--- src/rtl/fetch_queue.sv ---
`default_nettype none
// ============================================================================
// Module      : fetch_queue
// Description : Instruction prefetch queue; fetches sequential words from im,
//               buffers {pc, word} pairs and presents the head to the consumer.
// Revision    : 1.0 - initial release
// ============================================================================
module fetch_queue #(
    parameter int DEPTH = 4,
    parameter int AW    = 16,
    parameter int DW    = 32
) (
    input  logic                     clk,
    input  logic                     rst_f,
    output logic [AW-1:0]            im_addr,
    input  logic [DW-1:0]            im_data,
    input  logic                     fetch_en,
    input  logic                     ir_load,
    input  logic                     redirect,
    input  logic [AW-1:0]            redirect_addr,
    output logic [DW-1:0]            instr,
    output logic [AW-1:0]            instr_pc,
    output logic                     instr_valid,
    output logic [$clog2(DEPTH):0]   q_count
);

    localparam int c_PTR_W = $clog2(DEPTH);
    localparam int c_CNT_W = c_PTR_W + 1;
    localparam logic [c_CNT_W-1:0] c_FULL = c_CNT_W'(DEPTH);

    logic [AW-1:0]      r_fetch_pc;
    logic [c_PTR_W-1:0] r_rd_ptr;
    logic [c_PTR_W-1:0] r_wr_ptr;
    logic [c_CNT_W-1:0] r_count;
    logic [DW-1:0]      r_mem_data [DEPTH];
    logic [AW-1:0]      r_mem_pc   [DEPTH];

    logic w_valid;
    logic w_pop;
    logic w_push;

    assign w_valid = (r_count != '0);
    assign w_pop   = ir_load & w_valid & ~redirect;
    // A full queue can still accept a word when the head leaves in the same cycle.
    assign w_push  = fetch_en & ~redirect & ((r_count != c_FULL) | w_pop);

    always_ff @(posedge clk) begin
        if (rst_f) begin
            r_fetch_pc <= '0;
            r_rd_ptr   <= '0;
            r_wr_ptr   <= '0;
            r_count    <= '0;
        end else if (redirect) begin
            r_fetch_pc <= redirect_addr;
            r_rd_ptr   <= '0;
            r_wr_ptr   <= '0;
            r_count    <= '0;
        end else begin
            if (w_push) begin
                r_fetch_pc <= r_fetch_pc + 1'b1;
                r_wr_ptr   <= r_wr_ptr + 1'b1;
            end
            if (w_pop) begin
                r_rd_ptr <= r_rd_ptr + 1'b1;
            end
            if (w_push && !w_pop) begin
                r_count <= r_count + 1'b1;
            end else if (w_pop && !w_push) begin
                r_count <= r_count - 1'b1;
            end
        end
    end

    // Storage needs no reset: entries are only observed while q_count is non-zero.
    always_ff @(posedge clk) begin
        if (!rst_f && w_push) begin
            r_mem_data[r_wr_ptr] <= im_data;
            r_mem_pc[r_wr_ptr]   <= r_fetch_pc;
        end
    end

    assign im_addr     = r_fetch_pc;
    assign instr_valid = w_valid;
    assign q_count     = r_count;
    assign instr       = w_valid ? r_mem_data[r_rd_ptr] : '0;
    assign instr_pc    = w_valid ? r_mem_pc[r_rd_ptr]   : '0;

endmodule
`default_nettype wire

--- config.mk ---
export PLATFORM = asap7
export DESIGN_NAME = fetch_queue
export DESIGN_NICKNAME = d
export VERILOG_FILES = /design/src/rtl/fetch_queue.sv
export SDC_FILE = /design/constraint.sdc
export NUM_CORES = 1
export LEC_CHECK = 0
export BUFFER_PORTS_ARGS = -buffer_cell BUFx2_ASAP7_75t_R
export CORE_MARGIN = 1.5
export CORE_UTILIZATION = 50
export CORNER = BC
export DETAILED_ROUTE_END_ITERATION = 10
export GPL_ROUTABILITY_DRIVEN = 0
export HOLD_SLACK_MARGIN = 15.0
export PLACE_DENSITY_LB_ADDON = 0.2
export SYNTH_ARGS = -nofsm -noshare
export SYNTH_HDL_FRONTEND = slang
export SYNTH_SLANG_ARGS = --single-unit
--- constraint.sdc ---
# times in ps, capacitances in fF
create_clock -name clk -period 250 [get_ports clk]
set_input_delay 25 -clock clk [delete_from_list [all_inputs] [get_ports clk]]
set_output_delay 25 -clock clk [all_outputs]
set_load 2 [all_outputs]
--- asap7_excerpts/config.mk ---
# Some lines of asap7/config.mk
# A value set with ?= is a default, which the design's own settings replace.
export DONT_USE_CELLS          = *x1p*_ASAP7* *xp*_ASAP7*
export DONT_USE_CELLS          += SDF* ICG*
export IO_PLACER_H             ?= M4
export IO_PLACER_V             ?= M5
export PLACE_DENSITY ?= 0.60
export MIN_ROUTING_LAYER       ?= M2
export MIN_CLK_ROUTING_LAYER   ?= M4
export MAX_ROUTING_LAYER       ?= M7
--- asap7_excerpts/tech.lef ---
# Some lines of asap7/lef/asap7_tech_1x_201209.lef
LAYER M2
  TYPE ROUTING ;
  DIRECTION HORIZONTAL ;
  WIDTH 0.018 ;
  PITCH 0.045 0.036 ;
END M2
LAYER M3
  TYPE ROUTING ;
  DIRECTION VERTICAL ;
  PITCH 0.036 ;
  WIDTH 0.018 ;
END M3
LAYER M4
  TYPE ROUTING ;
  DIRECTION HORIZONTAL ;
  PITCH 0.048 ;
  WIDTH 0.024 ;
END M4
LAYER M5
  TYPE ROUTING ;
  DIRECTION VERTICAL ;
  PITCH 0.048 ;
  WIDTH 0.024 ;
END M5
LAYER M6
  TYPE ROUTING ;
  DIRECTION HORIZONTAL ;
  PITCH 0.064 ;
  WIDTH 0.032 ;
END M6
LAYER M7
  TYPE ROUTING ;
  DIRECTION VERTICAL ;
  PITCH 0.064 ;
  WIDTH 0.032 ;
  TYPE ROUTING ;
  DIRECTION VERTICAL ;
END M7
# Some lines of asap7/lef/asap7sc7p5t_28_R_1x_220121a.lef
SITE asap7sc7p5t
  CLASS CORE ;
  SIZE 0.054 BY 0.270 ;
END asap7sc7p5t
--- asap7_excerpts/setRC.tcl ---
# Some lines of asap7/setRC.tcl
# kohm/um and fF/um, for estimates until the routed wires are extracted.
set_layer_rc -layer M2 -resistance 4.62311E-02 -capacitance 1.84542E-01
set_layer_rc -layer M3 -resistance 3.63251E-02 -capacitance 1.53955E-01
set_layer_rc -layer M4 -resistance 2.03083E-02 -capacitance 1.89434E-01
set_layer_rc -layer M5 -resistance 1.93005E-02 -capacitance 1.71593E-01
set_layer_rc -layer M6 -resistance 1.18619E-02 -capacitance 1.76146E-01
set_layer_rc -layer M7 -resistance 1.25311E-02 -capacitance 1.47030E-01
set_wire_rc -signal -resistance 3.23151E-02 -capacitance 1.73323E-01
set_wire_rc -clock -resistance 5.13971E-02 -capacitance 1.44549E-01
--- asap7_excerpts/cells.lib ---
/* An excerpt, not the whole library; the values are those that the flow read. It holds, for a
   selection of cell families, the type with the most total area after synthesis of run 1. Some
   cells of the worst setup path after layout of run 1 are included. Some of that path's arcs have
   their delay table, in full. Further tables are examples, with their first few index points only.
   Units and nominal conditions, the same in each file, are given once. Everything else is left out.
   */
/* asap7/lib/NLDM/asap7sc7p5t_AO_RVT_FF_nldm_211120.lib.gz */
library (asap7sc7p5t_AO_RVT_FF_nldm_211120) {
  delay_model : table_lookup;
  capacitive_load_unit (1,ff);
  leakage_power_unit : "1pW";
  time_unit : "1ps";
  voltage_unit : "1V";
  input_threshold_pct_fall : 50;
  input_threshold_pct_rise : 50;
  nom_temperature : 0;
  nom_voltage : 0.77;
  output_threshold_pct_fall : 50;
  output_threshold_pct_rise : 50;
  slew_lower_threshold_pct_fall : 10;
  slew_lower_threshold_pct_rise : 10;
  slew_upper_threshold_pct_fall : 90;
  slew_upper_threshold_pct_rise : 90;
  operating_conditions (PVT_0P77V_0C) {
    process : 1;
    temperature : 0;
    voltage : 0.77;
  }
  cell (AO21x1_ASAP7_75t_R) {
    area : 0.08748;
    leakage_power () {
      value : 82.0151;
    }
    pin (Y) {
      direction : output;
      function : "(A1 * A2) + (B)";
    }
    pin (A1) {
      direction : input;
      capacitance : 0.620008;
      rise_capacitance : 0.620008;
      fall_capacitance : 0.611597;
    }
    pin (A2) {
      direction : input;
      capacitance : 0.634173;
      rise_capacitance : 0.634173;
      fall_capacitance : 0.634001;
    }
    pin (B) {
      direction : input;
      capacitance : 0.634463;
      rise_capacitance : 0.626818;
      fall_capacitance : 0.634463;
    }
  }
}
/* asap7/lib/NLDM/asap7sc7p5t_INVBUF_RVT_FF_nldm_220122.lib.gz */
library (asap7sc7p5t_INVBUF_RVT_FF_nldm_211120) {
  lu_table_template (delay_template_7x7_x1) {
    variable_1 : input_net_transition;
    variable_2 : total_output_net_capacitance;
  }
  cell (BUFx3_ASAP7_75t_R) {
    area : 0.08748;
    pin (Y) {
      direction : output;
      function : "A";
      timing () {
        related_pin : "A";
        timing_sense : positive_unate;
        timing_type : combinational;
        cell_fall (delay_template_7x7_x1) {
          index_1 ("5, 10, 20, 40, 80, 160, 320");
          index_2 ("1.44, 2.88, 5.76, 11.52, 23.04, 46.08, 92.16");
          values ( \
            "12.1753, 13.7857, 16.5021, 21.2998, 30.376, 48.2728, 83.9723", \
            "13.7892, 15.4008, 18.1104, 22.91, 31.9999, 49.9048, 85.5989", \
            "16.8735, 18.4813, 21.196, 26.0084, 35.091, 52.977, 88.6855", \
            "21.4569, 23.1935, 26.0286, 30.9357, 40.0614, 57.9568, 93.6266", \
            "27.9178, 29.7985, 32.795, 37.8172, 47.0131, 64.9496, 100.498", \
            "36.7644, 38.8452, 42.1467, 47.4446, 56.6964, 74.5096, 110.114", \
            "49.6091, 51.953, 55.6697, 61.3955, 71.0156, 88.8578, 124.479" \
          );
        }
      }
    }
    pin (A) {
      direction : input;
      capacitance : 0.693513;
      rise_capacitance : 0.693366;
      fall_capacitance : 0.693513;
    }
  }
}
/* asap7/lib/NLDM/asap7sc7p5t_OA_RVT_FF_nldm_211120.lib.gz */
library (asap7sc7p5t_OA_RVT_FF_nldm_211120) {
  lu_table_template (delay_template_7x7_x1) {
    variable_1 : input_net_transition;
    variable_2 : total_output_net_capacitance;
  }
  cell (OA21x2_ASAP7_75t_R) {
    area : 0.10206;
    pin (Y) {
      direction : output;
      function : "(A1 * B) + (A2 * B)";
      timing () {
        related_pin : "A2";
        timing_sense : positive_unate;
        timing_type : combinational;
        cell_fall (delay_template_7x7_x1) {
          index_1 ("5, 10, 20, 40, 80, 160, 320");
          index_2 ("1.44, 2.88, 5.76, 11.52, 23.04, 46.08, 92.16");
          values ( \
            "16.8908, 19.3758, 23.4994, 30.7403, 44.3639, 71.1847, 124.669", \
            "18.2879, 20.7219, 24.8418, 32.0861, 45.7278, 72.5619, 126.048", \
            "21.2878, 23.7336, 27.8441, 35.063, 48.6815, 75.5031, 128.989", \
            "25.9783, 28.526, 32.736, 40.0696, 53.6931, 80.4713, 133.941", \
            "32.7493, 35.4234, 39.6951, 47.078, 60.8561, 87.7316, 141.215", \
            "42.1868, 45.1017, 49.6483, 57.189, 70.8879, 97.8209, 151.503", \
            "55.9443, 59.1944, 64.178, 72.1613, 86.1501, 112.922, 166.247" \
          );
        }
      }
    }
    pin (A1) {
      direction : input;
      capacitance : 0.618357;
      rise_capacitance : 0.61012;
      fall_capacitance : 0.618357;
    }
    pin (A2) {
      direction : input;
      capacitance : 0.64849;
      rise_capacitance : 0.64849;
      fall_capacitance : 0.648421;
    }
    pin (B) {
      direction : input;
      capacitance : 0.636321;
      rise_capacitance : 0.636321;
      fall_capacitance : 0.629252;
    }
  }
}
/* asap7/lib/NLDM/asap7sc7p5t_SIMPLE_RVT_FF_nldm_211120.lib.gz */
library (asap7sc7p5t_SIMPLE_RVT_FF_nldm_250407) {
  cell (AND4x1_ASAP7_75t_R) {
    area : 0.10206;
    cell_leakage_power : 60.849;
    leakage_power () {
      value : 60.849;
    }
    pin (Y) {
      direction : output;
      function : "(A * B * C * D)";
    }
    pin (A) {
      direction : input;
      capacitance : 0.65759;
      rise_capacitance : 0.656388;
      fall_capacitance : 0.65759;
    }
    pin (B) {
      direction : input;
      capacitance : 0.613859;
      rise_capacitance : 0.613859;
      fall_capacitance : 0.603316;
    }
    pin (C) {
      direction : input;
      capacitance : 0.612111;
      rise_capacitance : 0.612111;
      fall_capacitance : 0.600632;
    }
    pin (D) {
      direction : input;
      capacitance : 0.630056;
      rise_capacitance : 0.630056;
      fall_capacitance : 0.617848;
    }
  }
}
/* asap7/lib/NLDM/asap7sc7p5t_SEQ_RVT_FF_nldm_220123.lib */
library (asap7sc7p5t_SEQ_RVT_FF_nldm_220123) {
  lu_table_template (delay_template_7x7) {
    variable_1 : input_net_transition;
    variable_2 : total_output_net_capacitance;
  }
  power_lut_template (passive_power_template_7x1) {
    variable_1 : input_transition_time;
  }
  cell (DFFHQNx1_ASAP7_75t_R) {
    area : 0.2916;
    leakage_power () {
      value : 150.698;
    }
    pin (QN) {
      direction : output;
      function : "IQN";
    }
    pin (CLK) {
      direction : input;
      capacitance : 0.52201;
      rise_capacitance : 0.517449;
      fall_capacitance : 0.52201;
      internal_power () {
        when : "(!D * !QN)";
        fall_power (passive_power_template_7x1) {
          index_1 ("5, 10, 20");
          values ( \
            "0.729938, 0.724046, 0.718802" \
          );
        }
      }
    }
    pin (D) {
      direction : input;
      capacitance : 0.62135;
      rise_capacitance : 0.62135;
      fall_capacitance : 0.619256;
    }
    ff (IQN,IQNN) {
      clocked_on : "CLK";
      next_state : "!D";
    }
  }
  cell (DFFHQNx3_ASAP7_75t_R) {
    area : 0.32076;
    pin (QN) {
      direction : output;
      function : "IQN";
      timing () {
        related_pin : "CLK";
        timing_sense : non_unate;
        timing_type : rising_edge;
        cell_rise (delay_template_7x7) {
          index_1 ("5, 10, 20, 40, 80, 160, 320");
          index_2 ("1.44, 2.88, 5.76, 11.52, 23.04, 46.08, 92.16");
          values ( \
            "44.1348, 47.2418, 52.2854, 60.41, 73.3126, 95.5614, 136.996", \
            "45.6981, 48.812, 53.8605, 61.963, 74.8515, 97.1546, 138.587", \
            "48.297, 51.4006, 56.4425, 64.5615, 77.4797, 99.7151, 141.156", \
            "52.0633, 55.1694, 60.2132, 68.3348, 81.2497, 103.45, 144.925", \
            "56.9326, 60.0251, 65.0659, 73.1873, 86.1056, 108.361, 149.805", \
            "63.3255, 66.4293, 71.4684, 79.5811, 92.4987, 114.701, 156.457", \
            "71.0128, 74.1469, 79.179, 87.4277, 100.221, 122.43, 163.876" \
          );
        }
      }
    }
    pin (CLK) {
      direction : input;
      capacitance : 0.522174;
      rise_capacitance : 0.518012;
      fall_capacitance : 0.522174;
    }
    pin (D) {
      direction : input;
      capacitance : 0.621641;
      rise_capacitance : 0.621641;
      fall_capacitance : 0.619516;
    }
    ff (IQN,IQNN) {
      clocked_on : "CLK";
      next_state : "!D";
    }
  }
}
The excerpt's cells in the synthesized netlist of run 1
{ "synth_cell_usage": {"columns": ["cell_type", "n", "total_area_um2"], "rows": [
  ["DFFHQNx1", 217, 63.277],
  ["AND4x1", 160, 16.330],
  ["AO21x1", 137, 11.985],
  ["OA21x2", 85, 8.675],
  ["BUFx3", 7, 0.612],
  ["other types (30)", 695, 57.883],
  ["all cells", 1301, 158.762]
]} }

Cell delays on the worst setup path of the routed design of run 1
Loads are pin plus wire capacitance. Wire resistance can move a delay away from a plain table lookup.
{ "layout_path_start": {"path_kind": "flip-flop to output port", "launch_clock_arrival_ps": 71.2} }
{ "layout_path_arcs": {"columns": ["cell_type", "pins", "edge_in_out", "wire_delay_in_ps", "input_slew_ps", "fanout", "load_fF", "cell_delay_ps", "out_arrival_ps"], "rows": [
  ["DFFHQNx3", "CLK to QN", "rise to rise", 0.0, 11.5, 2, 2.86, 49.0, 120.3],
  ["BUFx6f", "A to Y", "rise to rise", 0.3, 20.0, 11, 23.11, 19.4, 140.0],
  ["BUFx12f", "A to Y", "rise to rise", 12.0, 46.3, 8, 10.53, 21.1, 173.2],
  ["NAND2x1", "B to Y", "rise to fall", 1.1, 11.7, 1, 0.75, 6.5, 180.8],
  ["OA211x2", "B to Y", "fall to fall", 0.1, 7.9, 1, 0.84, 25.3, 206.1],
  ["OA21x2", "A2 to Y", "fall to fall", 0.1, 10.2, 1, 0.87, 17.4, 223.6],
  ["BUFx3", "A to Y", "fall to fall", 0.0, 6.5, 1, 2.40, 13.6, 237.2]
]} }
{ "layout_path_end": {"arrival_time_ps": 237.6, "required_ps": 225.0, "slack_ps": -12.6} }

==> results of run 1 <==
[per-stage QoR]
step	total power, mW	utilization
finish	3.332	0.6256
global route	3.411	0.6256
CTS	3.326	0.6218
detailed placement	2.158	0.5313
global placement	2.156	0.5313
floorplan	2.077	-
[sequential cells by signal, indices dropped and copies added (netlist names), named ones only]
signal	flops
im_addr	16
r_mem_data	128
r_mem_pc	64
q_count	3
r_rd_ptr	2
r_wr_ptr	2
[Yosys cell counts, types with 3 or more instances]
master,n
BUFx3,7
OA211x2,101
BUFx6f,5
OA31x2,3
AND2x2,13
NOR2x1,18
OR5x1,6
AO32x1,8
XNOR2x2,3
OR4x1,42
INVx1,189
AOI21x1,33
OR3x1,8
AND3x1,13
OR2x2,5
BUFx2,120
AO22x1,9
OA21x2,85
OAI21x1,3
AND5x1,3
AND4x1,160
AO21x1,137
DFFHQNx1,217
NAND2x1,102
[worst min-delay path, delay by kind of cell]
kind            cells  cell delay [ps]
compound gates      2               33
buf+inv             2               24
simple gates        1               19
[power by group]
| part | leakage [nW] | internal [mW] | switching, mW | total (mW) |
|---|---|---|---|---|
| Clock | 5.38 | 0.627 | 0.488 | 1.11 |
| Combinational | 93.8 | 0.332 | 0.251 | 0.583 |
| Sequential | 34.9 | 1.52 | 0.110 | 1.63 |
[cell type report]
type                       instances  area (µm²)  area share
sequential                       217       63.35      0.3248
clock buffer                      46       6.488     0.03326
tap                              130       3.791     0.01943
timing repair buffer             440       36.01      0.1846
inverter                         190       8.384     0.04298
multi-input combinational        761       76.97      0.3946
clock inverter                     1     0.07290   0.0003737
[repair_timing]
item,4_1_cts,5_1_grt
setup endpoints to repair,49,54
pin swaps,4,2
hold buffers,263,2
endpoints found under the hold margin,167,4
cloned,1,5
gates resized for setup,57,11
setup buffers,6,1
[cells by family (layout without fill, tap and decap cells)]
logic type	count (synthesis)	in the layout
XOR/XNOR	5	5
flip-flops	217	217
buffers and inverters	323	677
AND/OR/NAND/NOR	371	371
AO/OA/AOI/OAI	385	385
[final timing paths]
| kind | slack [ps] | endpoint |
|---|---|---|
| max | -13 | instr[28] |
| max reg2reg | 2 | r_mem_data[1][5] |
| min | 20 | q_count[1] |
| min reg2reg | 38 | r_mem_pc[0][0] |
[layer usage]
layer	vias to the layer above	wire, µm
M7	-	0
M2	7187	1553
M3	875	1906
M6	0	0
M1	5243	-
M5	0	96
M4	110	441
==> results.md, run 1 <==
- DP HPWL: 2278 µm
- Peak supply drop: 5496 µV
- Final slew viol count: 0
- Worst path cell trace: BUFx6f, BUFx12f, NAND2x1, OA211x2, OA21x2, BUFx3
- Final WS setup: -12.59 ps
- Fillers: 1,689
- Worst skew pair latency: 72 ps
- Post-synth ARST share: 0
- Global route hottest layer: M2
- Fin. Hold Viols: 0
- Critical hold path startpoint: ir_load
- Worst path slowest cell: DFFHQNx3
- Critical Path End Type: output port
- Clock Skew: 4.548 ps
- Height of the die: 20.82 µm
- Setup tns final: -445.7 ps
- GRT M4 Usage: 0.02422
- First-pass GRT wire length: 6111 µm
- Placement Cell Area: 165.6 µm²
- Share of the synthesized area in the top cell type: 0.3986
- WL/cell: 2.239 µm
- Cells on worst reg2reg path: 9
- CP startpoint kind: register
- Initial DRC Count: 443
- Share of cells above drive strength 1: 0.4290
- Final net count: 1,690
- Remaining DRCs: 0
- Required @ worst endpoint: 225 ps
- Initial DRT Pass Iterations: 5
- WHS: 20.28 ps
- Hold path depth: 5
- Number of synthesized register bits: 217
- TritonCTS clock tree: built
- Run status: finished, violations left
- Pleak: 134.1 nW
- RR Startpoint: q_count[0]
- Largest net degree at the start of global routing: 69
- Io pins: 121
- Pwr Density: 17,080 nW/µm²
- Area delta synth->final: 22.87%
- Drt via density: 7.515
- Pre-CTS setup slack: 35.24 ps
- Area of the core: 311.8 µm²
- Vias: 13,420
- Vias in the first global route: 12,130
- Clock buffer count from CTS: 27
- Crit path largest cell delay: 49 ps
- Largest family of logic cells by synthesized area: compound AO/OA/AOI/OAI gates
- Max Cap Viol: 0
- Worst path top cell family by delay: buffers and inverters
- Area of the mapped netlist: 158.8 µm²
- DIE AREA: 433.4 µm²
- Root Buffer: BUFx4
- Total Wirelength: 3997 µm
- Final setup vio count: 48
- Crit path DAT: 238 ps
- Post-route ant nets: 0
- H-tree levels: 1
- Worst min path class: in2reg
- Post-synthesis compound-gate area fraction: 0.2545
- Synth area leader: DFFHQNx1
- Clock Path Buffers: 3
- I/O Buffers: 120
- Worst Path Buf+Inv: 3
- Slew headroom: 0.6417
- Register area share after synthesis: 0.3986
- Synthesized-area fraction occupied by and/or/nand/nor cells: 0.2251
- Post-synth top flop: DFFHQNx1
- Clock transition at the registers of the reported paths: 12 ps
- M2 usage in global routing: 0.2608
- Count of different cell masters after synthesis: 35
- Syn nets: 1,354
- Worst path depth: 6
- Fmax: 3808 MHz
- CP Class: reg2out
- RSZ-0062 raised after global routing: true
- Most frequent cells in the layout: 374 x BUFx2, 213 x DFFHQNx1, 186 x INVx1
- Violated checks: setup timing
- Worst Path Max Fanout: 11
- Chip Width: 20.82 µm
- Post-synthesis xor/xnor area fraction: 0.005143
- Worst-Margin Slew: 114.6 ps
- M3 Resource Use GR: 0.2114
- Tcrit/Tclk final: 1.050
- Antenna diodes: 0
- Initial Utilization: 0.5092
- Syn. warnings: 1
- Post-Syn Area per Cell: 0.1220 µm²
- Adder-cell share of the synthesized area: 0
- GRT Total Usage: 0.1062
- Grt ovf: 0
- Final Cell Area: 195.1 µm²
- CTS sink count: 217
- Leading cell type in the layout, fill and taps excluded: BUFx2
- Post-synthesis cell count: 1,301
- Inst Count DP: 1,460
- Row cnt: 65
- Final min period: 262.6 ps
- Ranking of synthesized cells by area: DFFHQNx1 40%, AND4x1 10%, AO21x1 7.5%
- Non-Filler Instances: 1,785
Note: power is estimated with default switching activity, not from simulation.
==> inputs of run 2 (changes only) <==
Settings changed: RECOVER_POWER set to 50.
==> results.md, run 2 (synthesized netlist as in run 1, its figures left out) <==
- Final slew viol count: 0 (unchanged)
- Final net count: 1,690 (unchanged)
- Final WS setup: -14.34 ps (was -12.59 ps)
- Worst Path Max Fanout: 11 (unchanged)
- Pre-CTS setup slack: 35.24 ps (unchanged)
- Routed wl M4: 448 µm (was 441 µm)
- Grt ovf: 0 (unchanged)
- Crit path capture: instr[28] (unchanged)
- Clock Skew: 4.551 ps (was 4.548 ps)
- DIE AREA: 433.4 µm² (unchanged)
- Drt via density: 7.538 (was 7.515)
- Io pins: 121 (unchanged)
- Initial Utilization: 0.5092 (unchanged)
- First-pass GRT wire length: 6111 µm (unchanged)
- Row cnt: 65 (unchanged)
- Required @ worst endpoint: 225 ps (about the same)
- Final setup vio count: 57 (was 48)
- Reg2reg setup slack: -5 ps (was 2 ps)
- GRT Total Usage: 0.1062 (unchanged)
- Initial DRC Count: 454 (was 443)
- Initial DRT Pass Iterations: 5 (unchanged)
- Largest net degree at the start of global routing: 69 (unchanged)
- H-tree levels: 1 (unchanged)
- Tcrit/Tclk final: 1.057 (was 1.050)
- Root Buffer: BUFx4 (unchanged)
- I/O Buffers: 120 (unchanged)
- Remaining DRCs: 0 (unchanged)
- WL/cell: 2.240 µm (was 2.239 µm)
- WHS: 18.18 ps (was 20.28 ps)
- DP HPWL: 2278 µm (unchanged)
- Vias: 13,460 (was 13,420)
- Power Total: 3.331 mW (was 3.332 mW)
- Critical Path End Type: output port (unchanged)
- Slew headroom: 0.6214 (was 0.6417)
- Most frequent cells in the layout: 384 x BUFx2, 214 x DFFHQNx1, 186 x INVx1 (was 374 x BUFx2, 213 x DFFHQNx1, 186 x INVx1)
- Final Cell Area: 194.8 µm² (was 195.1 µm²)
- RSZ-0062 raised after global routing: true (unchanged)
- Inst Count DP: 1,460 (unchanged)
- CTS sink count: 217 (unchanged)
- Max Cap Viol: 0 (unchanged)
- Clock Path Buffers: 3 (unchanged)
- Area delta synth->final: 22.69% (was 22.87%)
- Fmax: 3783 MHz (was 3808 MHz)
- Area of the core: 311.8 µm² (unchanged)
- M2 wire length: 1546 µm (was 1553 µm)
- RR Endpoint: im_addr[10] (was r_mem_data[1][5])
- Leading cell type in the layout, fill and taps excluded: BUFx2 (unchanged)
- Pleak: 133.5 nW (was 134.1 nW)
- Share of cells above drive strength 1: 0.4284 (was 0.4290)
- Worst min path class: in2reg (unchanged)
- Fin. Hold Viols: 0 (unchanged)
- TritonCTS clock tree: built (unchanged)
- RR Startpoint: q_count[0] (unchanged)
- Peak supply drop: 5497 µV (was 5496 µV)
- Antenna diodes: 0 (unchanged)
- Run status: finished, violations left (unchanged)
- Top reg by flops: r_mem_data (unchanged)
- Clock transition at the registers of the reported paths: 13 ps (was 12 ps)
- Worst-Margin Slew: 121.2 ps (was 114.6 ps)
- Chip Width: 20.82 µm (unchanged)
- CP Class: reg2out (unchanged)
- Max reg flops: 128 (unchanged)
- Total Wirelength: 3999 µm (was 3997 µm)
- Violated checks: setup timing (unchanged)
- Hold path depth: 5 (unchanged)
- Post-route ant nets: 0 (unchanged)
- Crit path DAT: 239 ps (was 238 ps)
- Vias in the first global route: 12,130 (unchanged)
- CP startpoint kind: register (unchanged)
- Cells on worst reg2reg path: 8 (was 9)
- Clock buffer count from CTS: 27 (unchanged)
- Placement Cell Area: 165.6 µm² (unchanged)
- Height of the die: 20.82 µm (unchanged)
- Pwr Density: 17,100 nW/µm² (was 17,080 nW/µm²)
- WL M3: 1906 µm (unchanged)
- Non-Filler Instances: 1,785 (unchanged)
- Fillers: 1,694 (was 1,689)
- Worst skew pair latency: 72 ps (about the same)
- Final min period: 264.3 ps (was 262.6 ps)
==> run 2: report_power, final <==
part | switching, mW | internal, mW | leakage, nW
clock network | 0.488 | 0.627 | 5.38
registers | 0.110 | 1.52 | 34.9
logic | 0.251 | 0.331 | 93.2
total | 0.849 | 2.48 | 133
==> run 2: per-layer routing <==
metal / vias to the layer above / track usage / part of all wire
M1: 5243 / - / -
M2: 7202 / 0.2608 / 0.39
M3: 892 / 0.2114 / 0.48
M4: 119 / 0.02422 / 0.11
M5: 0 / 0.01838 / 0.025
M6: 0 / 0 / 0
M7: - / 0 / 0
==> run 2: area by class of cell <==
class / instances / area (µm²) / share of cell area
Tap cell: 130 / 3.791 / 0.01946
Inverter: 190 / 8.384 / 0.04304
Clock inverter: 1 / 0.07290 / 0.0003743
Timing Repair Buffer: 440 / 35.75 / 0.1835
Clock buffer: 46 / 6.488 / 0.03331
Multi-Input combinational cell: 761 / 76.97 / 0.3951
Sequential cell: 217 / 63.34 / 0.3251
==> run 2: stage by stage <==
step,utilization,setup TNS (ps)
final,0.6247,-515.8
after global routing,0.6247,-972.6
after CTS,0.6218,-317.4
after detailed placement,0.5313,0
after global placement,0.5313,0
after floorplan,-,0
==> run 2: critical path: stages (launching register included) <==
cell	delay (ps)
DFFHQNx3	49
BUFx6f	19
BUFx12f	22
NAND2x1	7
OA211x2	25
OA21x2	17
BUFx3	14
==> run 2: worst min-delay path by stage <==
stage                                  end             start  slack, ps
after floorplan                 im_addr[4]  redirect_addr[4]         27
after global placement     r_mem_pc[1][13]   r_mem_pc[1][13]         37
after detailed placement   r_mem_pc[1][12]   r_mem_pc[1][12]         38
after CTS                 r_mem_data[1][8]        im_data[8]         15
after global routing            q_count[1]           ir_load         14
final                           q_count[1]           ir_load         18
==> run 2: timing repair <==
action,in CTS,in global routing
hold buffers,263,2
gates resized for setup,57,11
cloned,1,5
setup buffers,6,1
pin swaps,4,2
setup endpoints to repair,49,54
endpoints found under the hold margin,167,4
